--- config.mk ---
export PLATFORM = asap7
export DESIGN_NAME = control_ciclo_trabajo
export DESIGN_NICKNAME = d
export VERILOG_FILES = /design/src/rtl/control_ciclo_trabajo.sv
export SDC_FILE = /design/constraint.sdc
export NUM_CORES = 1
export LEC_CHECK = 0
export ABC_AREA = 1
export BUFFER_PORTS_ARGS = -buffer_cell BUFx4_ASAP7_75t_R
export CAP_MARGIN = 20
export CORE_MARGIN = 1
export CORE_UTILIZATION = 45
export CORNER = BC
export DETAILED_ROUTE_END_ITERATION = 8
export GPL_TIMING_DRIVEN = 0
export HOLD_SLACK_MARGIN = 8.0
export SETUP_SLACK_MARGIN = 5.0
export SYNTH_ARGS = -nofsm -noshare
export SYNTH_HDL_FRONTEND = slang
export SYNTH_SLANG_ARGS = --single-unit
export TNS_END_PERCENT = 30
--- constraint.sdc ---
# times in ps, capacitances in fF
create_clock -name CLK_FPGA_BOARD -period 700 [get_ports CLK_FPGA_BOARD]
set_input_delay 35 -clock CLK_FPGA_BOARD [delete_from_list [all_inputs] [get_ports CLK_FPGA_BOARD]]
set_output_delay 35 -clock CLK_FPGA_BOARD [all_outputs]
set_load 10 [all_outputs]
--- src/rtl/control_ciclo_trabajo.sv ---
// Push-button front end for the DPWM modulator: synchronizes and debounces both buttons, then
// turns presses into single or auto-repeat steps of a saturating duty setpoint with an update strobe.
//   state  | meaning
//   IDLE   | no active request, waiting for a fresh stable press
//   HOLD   | first step taken, timing the delay before auto-repeat
//   REPEAT | auto-repeat running, one step every REPEAT_PERIOD cycles
module control_ciclo_trabajo #(
    parameter int unsigned DEBOUNCE_CYCLES = 500000,
    parameter int unsigned REPEAT_DELAY    = 50000000,
    parameter int unsigned REPEAT_PERIOD   = 10000000,
    parameter int unsigned DUTY_WIDTH      = 4,
    parameter int unsigned DUTY_MAX        = 15,
    parameter int unsigned DUTY_RESET      = 8
) (
    input  logic                  CLK_FPGA_BOARD,
    input  logic                  reinicio,
    input  logic                  boton_aumentar,
    input  logic                  boton_disminuir,
    output logic [DUTY_WIDTH-1:0] ciclo_trabajo,
    output logic                  actualizar,
    output logic                  limite
);

    localparam int unsigned DB_W    = $clog2(DEBOUNCE_CYCLES + 1);
    localparam int unsigned TMR_MAX = (REPEAT_DELAY > REPEAT_PERIOD) ? REPEAT_DELAY : REPEAT_PERIOD;
    localparam int unsigned TMR_W   = $clog2(TMR_MAX);

    localparam logic [DUTY_WIDTH-1:0] DUTY_TOP   = DUTY_WIDTH'(DUTY_MAX);
    localparam logic [DUTY_WIDTH-1:0] DUTY_INIT  = DUTY_WIDTH'(DUTY_RESET);
    localparam logic                  LIMIT_INIT = (DUTY_RESET == 0) || (DUTY_RESET == DUTY_MAX);
    localparam logic [DB_W-1:0]       DB_LAST    = DB_W'(DEBOUNCE_CYCLES);
    localparam logic [TMR_W-1:0]      DELAY_LAST = TMR_W'(REPEAT_DELAY - 1);
    localparam logic [TMR_W-1:0]      PER_LAST   = TMR_W'(REPEAT_PERIOD - 1);

    typedef enum logic [1:0] {
        IDLE   = 2'd0,
        HOLD   = 2'd1,
        REPEAT = 2'd2
    } state_t;

    // Bit 0 carries boton_aumentar, bit 1 carries boton_disminuir.
    logic [1:0]           sync1_q, sync2_q;
    logic [1:0]           stable_q, stable_d;
    logic [1:0]           prev_q;
    logic [1:0][DB_W-1:0] db_cnt_q, db_cnt_d;

    state_t               state_q, state_d;
    logic [TMR_W-1:0]     timer_q, timer_d;
    logic                 dir_up_q, dir_up_d;
    logic [DUTY_WIDTH-1:0] duty_q, duty_d;
    logic                 act_q, act_d;
    logic                 lim_q, lim_d;

    logic [1:0] rise;
    logic       req_up, req_dn, req_ok, step;

    always_comb begin
        stable_d = stable_q;
        db_cnt_d = '0;
        for (int i = 0; i < 2; i++) begin
            if (sync2_q[i] != stable_q[i]) begin
                if (db_cnt_q[i] == DB_LAST) begin
                    stable_d[i] = ~stable_q[i];
                end else begin
                    db_cnt_d[i] = db_cnt_q[i] + 1'b1;
                end
            end
        end
    end

    assign rise   = stable_q & ~prev_q;
    assign req_up = stable_q[0] & ~stable_q[1];
    assign req_dn = stable_q[1] & ~stable_q[0];
    assign req_ok = dir_up_q ? req_up : req_dn;

    always_comb begin
        state_d  = state_q;
        timer_d  = timer_q;
        dir_up_d = dir_up_q;
        step     = 1'b0;
        case (state_q)
            IDLE: begin
                if (rise[0] && !stable_q[1]) begin
                    step     = 1'b1;
                    dir_up_d = 1'b1;
                    timer_d  = '0;
                    state_d  = HOLD;
                end else if (rise[1] && !stable_q[0]) begin
                    step     = 1'b1;
                    dir_up_d = 1'b0;
                    timer_d  = '0;
                    state_d  = HOLD;
                end
            end
            HOLD: begin
                if (!req_ok) begin
                    state_d = IDLE;
                end else if (timer_q == DELAY_LAST) begin
                    step    = 1'b1;
                    timer_d = '0;
                    state_d = REPEAT;
                end else begin
                    timer_d = timer_q + 1'b1;
                end
            end
            REPEAT: begin
                if (!req_ok) begin
                    state_d = IDLE;
                end else if (timer_q == PER_LAST) begin
                    step    = 1'b1;
                    timer_d = '0;
                end else begin
                    timer_d = timer_q + 1'b1;
                end
            end
            default: state_d = IDLE;
        endcase
    end

    // A step at a rail is swallowed: no value change and no strobe.
    always_comb begin
        duty_d = duty_q;
        act_d  = 1'b0;
        if (step) begin
            if (dir_up_d && (duty_q < DUTY_TOP)) begin
                duty_d = duty_q + 1'b1;
                act_d  = 1'b1;
            end else if (!dir_up_d && (duty_q != '0)) begin
                duty_d = duty_q - 1'b1;
                act_d  = 1'b1;
            end
        end
        lim_d = (duty_d == '0) || (duty_d == DUTY_TOP);
    end

    always_ff @(posedge CLK_FPGA_BOARD or negedge reinicio) begin
        if (!reinicio) begin
            sync1_q  <= '0;
            sync2_q  <= '0;
            stable_q <= '0;
            prev_q   <= '0;
            db_cnt_q <= '0;
            state_q  <= IDLE;
            timer_q  <= '0;
            dir_up_q <= 1'b0;
            duty_q   <= DUTY_INIT;
            act_q    <= 1'b0;
            lim_q    <= LIMIT_INIT;
        end else begin
            sync1_q  <= {boton_disminuir, boton_aumentar};
            sync2_q  <= sync1_q;
            stable_q <= stable_d;
            prev_q   <= stable_q;
            db_cnt_q <= db_cnt_d;
            state_q  <= state_d;
            timer_q  <= timer_d;
            dir_up_q <= dir_up_d;
            duty_q   <= duty_d;
            act_q    <= act_d;
            lim_q    <= lim_d;
        end
    end

    assign ciclo_trabajo = duty_q;
    assign actualizar    = act_q;
    assign limite        = lim_q;

endmodule

== After elaboration in Yosys (flattened, before gate mapping) ==
Index checks and enable logic that the tools add are counted.
Word-level totals
  flip-flop bits (word level): 81
  latch bits: 0
  bits in writable memories: 0
  ROM bits: 0
  input port bits: 4
  output and inout port bits: 6
  word-level logic and storage cells: 89
  memories kept: 0
Operators by class
  $add $sub $neg: 5
  $mul: 0
  div/mod/pow operators: 0
  magnitude comparators: 1
  equal/unequal tests: 14
  shift-type cells: 0
  mux-type cells: 34
  bitwise logic cells: 6
  reduce and logical (&&, ||, !) cells: 16
Operator list (number)
  2-to-1 mux 26 bit: 6
  one-hot mux 26 bit (3 select lines): 1
  2-to-1 mux 19 bit: 4
  adder 19 x 1 -> 19 bit, second input constant: 2
  equality test 19 bit, second input constant: 2
  adder 26 x 1 -> 26 bit, second input constant: 1
  equality test 26 x 24 -> 1 bit, second input constant: 1
  equality test 26 bit, second input constant: 1
  2-to-1 mux 1 bit: 13
  2-to-1 mux 4 bit: 3
  2-to-1 mux 2 bit: 5
  inequality test 2 bit, second input constant: 3
  inequality test 3 bit, second input constant: 2
  one-hot mux 2 bit (3 select lines): 1
  adder 4 x 1 -> 4 bit, second input constant: 1
  equality test 4 bit, second input constant: 1
  logical AND 1 bit: 4
  logical NOT 4 bit: 1
  < comparator 4 bit, second input constant: 1
  AND reduction 2 bit: 2
  AND reduction 4 bit: 1
  nonzero test 4 bit: 1
  subtractor 4 x 1 -> 4 bit, second input constant: 1
  logical NOT 1 bit: 3
  other kinds (12): 15

== Logic depth before layout (Yosys ltp) ==
Gate-level depths: netlist (run 1).
  word-level depth: 13
  gate-level depth with buffers: 14
  mapped depth without buffers: 13

== Worst setup path before layout (run 1) ==
No wires, ideal clock.
  path type: register -> register
  start: reg duty_q[2], in the netlist ciclo_trabajo[2]
  end: reg lim_q, in the netlist limite
  setup time: 14.8 ps
  arrival: 228.3 ps
  slack: 456.9 ps
  cell stages (with the launch flop): 12
  path through: DFFASRHQNx1 INVx1 NAND2x1 NOR2x1 NOR2x2 INVx4 AND2x4 NOR2x2 NAND2x2 AOI21x1 NOR2x2 NOR2x2
On the way
  longest elaborated chain between the ends: 7
  elaborated cells on any way between the ends: 12
  those cells by class: add/sub: 2; order compare: 1; eq/ne: 1; mux: 3; reduce/logical: 5
RTL lines
  start, declared: line 50  | logic [DUTY_WIDTH-1:0] duty_q, duty_d;
  start signal, assigned: line 158  | duty_q <= duty_d;
  parallel branches: the longest is 4 deep, another holds subtractor 4 x 1 -> 4 bit
  2-to-1 mux 4 bit *: line 124  | if (step) begin
  equality test 4 bit or logical NOT 4 bit (tied branches): line 133  | lim_d = (duty_d == '0) || (duty_d == DUTY_TOP);
  logical OR 1 bit *: line 133
  via lim_d: line 52  | logic lim_q, lim_d;
  end signal, assigned: line 160  | lim_q <= lim_d;
  end, declared: line 52
Mark *: on every way through the listed nets, which the timed path passes.
A chain may end at the register's enable or synchronous reset.

== Worst setup path in the final report (run 1) ==
  start: reg timer_q[7]
  end: reg timer_q[2]
On the way
  longest elaborated chain between the ends: 4
  elaborated cells on any way between the ends: 7
  those cells by class: eq/ne: 2; mux: 5
RTL lines
  start, declared: line 48  | logic [TMR_W-1:0] timer_q, timer_d;
  start signal, assigned: line 156  | timer_q <= timer_d;
  equality test 26 x 24 -> 1 bit or equality test 26 bit (tied branches): line 109, 98
  2-to-1 mux 26 bit, on equally long branches: line 109, 98
  2-to-1 mux 26 bit, on equally long branches: line 107, 96
  one-hot mux 26 bit (3 select lines) *: line 81  | case (state_q)
Mark *: on every way between the ends. The rest lies on a longest branch, timed or not. The select of a mux whose other input is x is not followed.

==> results of run 1 <==
==> worst max-delay path by stage <==
| stage | to | cells past startpoint | start | slack [ps] |
|---|---|---|---|---|
| floorplan | limite$_DFF_PN0_ | 11 | ciclo_trabajo[2]$_DFF_PN0_ | 457 |
| global placement | timer_q[1]$_DFFE_PN0P_ | 10 | timer_q[7]$_DFFE_PN0P_ | 444 |
| detailed placement | limite$_DFF_PN0_ | 11 | timer_q[14]$_DFFE_PN0P_ | 444 |
| CTS | timer_q[20]$_DFFE_PN0P_ | 10 | timer_q[7]$_DFFE_PN0P_ | 440 |
| global route | timer_q[2]$_DFFE_PN0P_ | 10 | timer_q[7]$_DFFE_PN0P_ | 427 |
| finish | timer_q[2]$_DFFE_PN0P_ | 10 | timer_q[7]$_DFFE_PN0P_ | 438 |
==> synth_stat cells (all sizes together), types with 8 or more instances <==
cell type	count
DFFASRHQN	81
OAI21	23
INV	83
NAND2	75
AND2	20
NOR2	76
BUF	12
AOI21	24
NAND3	13
OR4	13
AND3	52
OA21	11
AO21	21
AND4	8
==> report_power, final <==
group	internal, mW	switching [mW]
Combinational	0.00325	0.0111
Clock	0.0424	0.0662
Sequential	0.0992	0.00117
Total	0.145	0.0785
==> cells by family after synthesis <==
family / synth area share (%)
flip-flops: 41.7
AND/OR/NAND/NOR: 36.5
buffers and inverters: 7.09
other: 0.0594
XOR/XNOR: 1.31
AO/OA/AOI/OAI: 13.3
==> cell type report <==
type	instances	area share [%]
multi-input combinational	362	45.4
clock buffer	10	1.32
buffer	12	1.50
tap	94	3.31
timing repair buffer	13	1.46
inverter	83	4.80
sequential	81	37.1
clock inverter	6	0.844
tie	81	4.28
==> metal layers <==
layer	part of all wire, %	up-vias	wire length (um)
M1	-	1872	-
M2	42	2680	504
M3	51	144	599
M4	5.5	17	65
M5	1.4	0	17
M6	0	0	0
M7	0	-	0
==> cells in the final DEF (no fill, tap or decap), types with 4 or more instances in the layout <==
master	Yosys	routed
AO21x1	20	20
NOR3x1	5	5
NAND2x2	10	10
NAND2x1	65	65
NOR2x1	62	62
INVx2	7	7
XOR2x2	6	6
INVx3	0	4
OA21x2	11	11
NAND3x1	11	11
BUFx4	0	18
NOR2x2	14	14
AOI21x1	24	24
BUFx6f	4	4
OR4x1	13	13
DFFASRHQNx1	81	81
AND2x2	19	19
TIEHIx1	1	81
OAI21x1	23	23
AND4x1	8	8
AND3x1	50	50
BUFx2	5	9
INVx1	72	72
==> flip-flops by register name, indices dropped and copies added, names as in the netlist <==
register,flops
db_cnt_q,38
timer_q,26
ciclo_trabajo,4
prev_q,2
stable_q,2
state_q,2
sync1_q,2
sync2_q,2
actualizar,1
dir_up_q,1
limite,1
==> metrics by stage <==
step           setup slack (ps)  std cells
2_1_floorplan               457        619
3_3_place_gp                444        722
3_5_place_dp                444        722
4_1_cts                     440        742
5_1_grt                     427        742
6_report                    438        742
==> impl_metrics.py, run 1 <==
metrics = {
    "status": {
        "violations": "hold timing",
        "status": "finished with violations",
    },
    "critical_path": {
        "crit_chain": "INVx2 -> NOR2x1 -> NAND2x1 -> NOR2x2 -> NAND2x2 -> OAI21x1 -> NAND3x2 -> BUFx6f -> BUFx3 -> AND3x1",
        "cpMaxStageDelayCell": "DFFASRHQNx1",
        "crit_type": "register to register",
        "crit_fanout": 10,
        "cp-start-kind": "register",
        "reg2reg_depth": 10,
        "worstReg2RegEnd": "timer_q[2]$_DFFE_PN0P_",
        "path_delay_family": "simple AND/OR/NAND/NOR gates",
        "worstPathRequired_ps": 735,
        "reg2reg_slack_ps": 438,
        "cp-end-kind": "register",
        "critPathArrivalTime_ps": 297,
        "max_stage_delay_ps": 61,
        "cp.buffers_inverters": 3,
        "r2r_start": "timer_q[7]$_DFFE_PN0P_",
    },
    "detailed_routing": {
        "dr.first_iter.drc_count": 80,
        "wl_um": 1190,
        "wl_per_cell_um": 1.60,
        "num_vias": 4713,
        "drtPass1Iterations": 2,
        "ant_nets": 0,
        "avgViaCountPerCell": 6.35,
        "drc": 0,
    },
    "job": {
        "max-cap-violations": 0,
    },
    "logic_synthesis": {
        "async_flop_share_pct": 100,
        "yosys_warnings": 1,
        "synthesis.area_sq_um": 73.6,
        "seq_area_frac_synth_pct": 41.7,
        "synth-main-ff-cell": "DFFASRHQNx1",
        "yosysTopAreaCell": "DFFASRHQNx1",
        "synthCells": 539,
        "synth_top_area_share_pct": 41.7,
        "ys_ff_latch": 81,
        "synth.area.top_cells": "DFFASRHQNx1, NAND2x1, NOR2x1",
        "ys_types": 39,
        "synth.avg_cell_area_sq_um": 0.137,
    },
    "clocking": {
        "postCtsHoldBufs": 4,
        "clkSlewWorstSetupHoldPaths_ps": 21,
        "cts_resized": 0,
        "cts_buffer_depth": 2,
        "cts_tree": "done",
        "cts.htree.levels": 3,
        "cts_root_buf": "BUFx4",
        "cts.sinks": 81,
        "post-cts-setup-buffer-count": 0,
        "numCtsBuffers": 9,
        "insertion_delay_ps": 49,
    },
    "sta": {
        "fin_crit_ps": 262,
        "clock_skew_ps": 3.50,
        "tns_ps": 0,
        "finalSetupViolCount": 0,
        "max_slew.worst_pin.slew_ps": 285,
        "max_freq_ghz": 3.82,
        "rsz0062_at_grt": "false",
        "hold_viol": 3,
        "finalCritPeriodShare_pct": 37.4,
        "timing.hold.ws_ps": -9.24,
        "relSlewSlack_pct": 11.0,
        "drv_slew": 0,
    },
    "placed_design": {
        "placed_area_sq_um": 80.8,
        "port_buffers": 9,
        "gp_congestion": 0.551,
        "dpl.hpwl_um": 876,
    },
    "cells_and_area": {
        "regArea_sq_um": 30.7,
        "final_core_util_pct": 51.2,
        "diodes": 0,
        "multi_input_area_sq_um": 37.7,
        "design_area_sq_um": 82.9,
        "area_delta_synth_final_pct": 12.6,
        "layout.nets": 647,
        "drive_gt1_share_pct": 18.8,
        "fill_cells": 871,
    },
    "global_route": {
        "grt_start_max_net_pins": 82,
        "grt.m3_usage_pct": 14.4,
        "grt_pass1_wl_um": 2030,
        "use_m2_pct": 17.1,
        "grt-busiest-layer": "M2",
        "overflow": 0,
        "m4_usage_pct": 1.88,
        "gr-usage-all-layers_pct": 7.23,
        "grt_pass1_vias": 4431,
    },
    "die": {
        "die_x_um": 14.8,
        "io_pins": 10,
        "initial_core_util_pct": 45.5,
        "core_area_sq_um": 162,
        "rows": 47,
        "die_h_um": 14.8,
        "dieArea_sq_um": 219,
    },
    "pwr": {
        "p_total_mw": 0.223,
        "irDropWorstVdd_mv": 0.837,
        "power_leakage_nw": 41.1,
        "powerDensity_nw_per_um2": 2700,
    },
    "worst_hold_path": {
        "hp-class": "primary input to async pin",
    },
}
No activity file was read; power rests on OpenSTA's default activity.
==> inputs of run 2 (changes only) <==
ABC_AREA = 0   (was 1)
clock period = 250 ps   (was 700 ps; I/O delays follow)
==> impl_metrics.py, run 2 <==
metrics = {
    "die": {
        "core_area_sq_um": 131,
        "initial_core_util_pct": 46.5,
        "die_x_um": 13.6,
        "io_pins": 10,
        "dieArea_sq_um": 186,
        "rows": 42,
        "die_h_um": 13.6,
    },
    "sta": {
        "finalSetupViolCount": 5,
        "hold_viol": 0,
        "finalCritPeriodShare_pct": 104,
        "fin_crit_ps": 260,
        "rsz0062_at_grt": "true",
        "relSlewSlack_pct": 55.2,
        "clock_skew_ps": 3.68,
        "drv_slew": 0,
        "max_freq_ghz": 3.84,
        "max_slew.worst_pin.slew_ps": 143,
        "layout_setup_ws_ps": -10.2,
    },
    "pwr": {
        "p_total_mw": 0.658,
        "irDropWorstVdd_mv": 3.20,
        "powerDensity_nw_per_um2": 8900,
        "power_leakage_nw": 39.5,
    },
    "detailed_routing": {
        "drc": 0,
        "num_vias": 4239,
        "wl_per_cell_um": 1.69,
        "dr.first_iter.drc_count": 196,
        "ant_nets": 0,
        "avgViaCountPerCell": 6.71,
        "wl_um": 1070,
        "drtPass1Iterations": 3,
    },
    "cells_and_area": {
        "design_area_sq_um": 73.9,
        "largest_reg_flops": 38,
        "mostFrequentLayoutCells": "DFFASRHQNx1, TIEHIx1, AND3x1",
        "drive_gt1_share_pct": 30.5,
        "diodes": 0,
        "area_delta_synth_final_pct": 21.4,
        "final_core_util_pct": 56.4,
        "fill_cells": 724,
        "layout.nets": 547,
        "largest_register": "db_cnt_q",
    },
    "critical_path": {
        "worstPathRequired_ps": 285,
        "worst-path-stages": 7,
        "path_delay_family": "simple AND/OR/NAND/NOR gates",
        "max_stage_delay_ps": 49,
        "reg2reg_slack_ps": -10,
        "critPathArrivalTime_ps": 295,
        "crit_type": "register to register",
        "cpMaxStageDelayCell": "DFFASRHQNx1",
        "crit_fanout": 4,
        "cp-end-kind": "register",
        "crit_chain": "OR5x1 -> OR5x1 -> OR4x1 -> OR3x1 -> OR3x2 -> XOR2x2 -> AND2x2",
        "reg2reg_depth": 7,
        "crit_path_frequent_cell": "OR5x1",
        "cp-start-kind": "register",
        "cp.buffers_inverters": 0,
    },
    "clocking": {
        "cts_root_buf": "BUFx4",
        "numCtsBuffers": 9,
        "cts.sinks": 81,
        "cts.htree.levels": 3,
        "clkSlewWorstSetupHoldPaths_ps": 19,
        "cts_tree": "done",
        "cts_buffer_depth": 2,
        "insertion_delay_ps": 48,
    },
    "placed_design": {
        "port_buffers": 9,
        "dpl.hpwl_um": 698,
        "gp_congestion": 0.530,
        "placed_area_sq_um": 67.8,
    },
    "global_route": {
        "gr-usage-all-layers_pct": 7.64,
        "overflow": 0,
        "grt_pass1_vias": 3877,
        "grt_start_max_net_pins": 64,
        "grt_pass1_wl_um": 1800,
    },
    "logic_synthesis": {
        "synthesis.area_sq_um": 60.9,
        "ys_ff_latch": 81,
        "synth.most_common_cell": "DFFASRHQNx1",
        "synthCells": 398,
        "yosys_warnings": 1,
        "async_flop_share_pct": 100,
        "yosysTopAreaCell": "DFFASRHQNx1",
        "synth.area.top_cells": "DFFASRHQNx1, AND3x1, NAND2x1",
        "synth.avg_cell_area_sq_um": 0.153,
        "seq_area_frac_synth_pct": 50.4,
        "synthTopCellsByCount": "DFFASRHQNx1, AND3x1, NAND2x1",
        "synth-main-ff-cell": "DFFASRHQNx1",
        "synth_top_area_share_pct": 50.4,
        "ys_types": 28,
    },
    "worst_hold_path": {
        "hp-class": "primary input to async pin",
    },
    "status": {
        "violations": "setup timing",
        "status": "finished with violations",
    },
    "job": {
        "max-cap-violations": 0,
    },
}
run 2: metal layers:
layer	global-route usage (%)	wire length [um]	share of wire (%)	vias up
M6	0	0	0	0
M7	0	0	0	-
M5	2.74	23	2.2	0
M3	14.6	522	49	175
M4	1.68	60	5.6	24
M1	-	-	-	1611
M2	18.7	459	43	2429
run 2: cell families (layout without fill, tap and decap cells):
| logic type | Yosys count | after routing | share of synthesized area (%) |
|---|---|---|---|
| buffers and inverters | 41 | 111 | 3.54 |
| xor gates and xnor gates | 20 | 20 | 5.27 |
| other | 1 | 81 | 0.0718 |
| AOI/OAI and AO/OA | 46 | 46 | 8.74 |
| DFF | 81 | 81 | 50.4 |
| and+or+nand+nor | 209 | 209 | 31.9 |
run 2: final timing paths:
path / startpoint / endpoint
worst max-delay path: db_cnt_q[2]$_DFF_PN0_ / db_cnt_q[17]$_DFF_PN0_
worst min-delay path: reinicio / state_q[1]$_DFFE_PN0P_
worst max register to register: db_cnt_q[2]$_DFF_PN0_ / db_cnt_q[17]$_DFF_PN0_
worst min register to register: sync1_q[1]$_DFF_PN0_ / sync2_q[1]$_DFF_PN0_
max in group asynchronous: reinicio / db_cnt_q[34]$_DFF_PN0_
min in group CLK_FPGA_BOARD: boton_aumentar / sync1_q[0]$_DFF_PN0_
run 2: repair_timing:
action | 4_1_cts | 5_1_grt
pin swaps | 13 | 17
setup buffers | 29 | 6
gates resized for setup | 14 | 4
hold buffers | 11 | 0
endpoints found under the hold margin | 82 | 0
setup endpoints to repair | 42 | 18
run 2: where the power goes:
part,internal (mW),switching (mW),total [mW]
Sequential,0.279,0.00254,0.281
Combinational,0.0166,0.0328,0.0494
Clock,0.157,0.170,0.327
Total,0.452,0.205,0.658
run 2: worst register-to-register path, delay by kind of cell (launching register included):
family                    cells  stage delay, ps
and+or+nand+nor               6             173
DFF                           1              49
xor gates and xnor gates      1              26
run 2: per-stage QoR:
stage	instances	worst slack (ps)	hold slack, ps	TNS [ps]
final	632	-10.2	8.60	-26.4
after global placement	571	-53.7	18.8	-437
after floorplan	478	-41.9	-13.3	-188
after CTS	627	-23.7	10.6	-72.0
after detailed placement	571	-53.6	18.8	-479
after global routing	632	-16.4	9.06	-69.9
run 2: layout make-up:
type / count / area (sq um) / share of cell area (%)
plain buffers: 11 / 1.04 / 1.40
clock buffers: 13 / 1.53 / 2.07
clock inverters: 3 / 0.248 / 0.335
inverters: 29 / 1.31 / 1.77
multi-input cells: 275 / 28.1 / 38.0
flip-flops and latches: 81 / 30.7 / 41.5
well taps: 84 / 2.45 / 3.31
tie cells: 81 / 3.54 / 4.79
repair buffers: 55 / 5.02 / 6.78
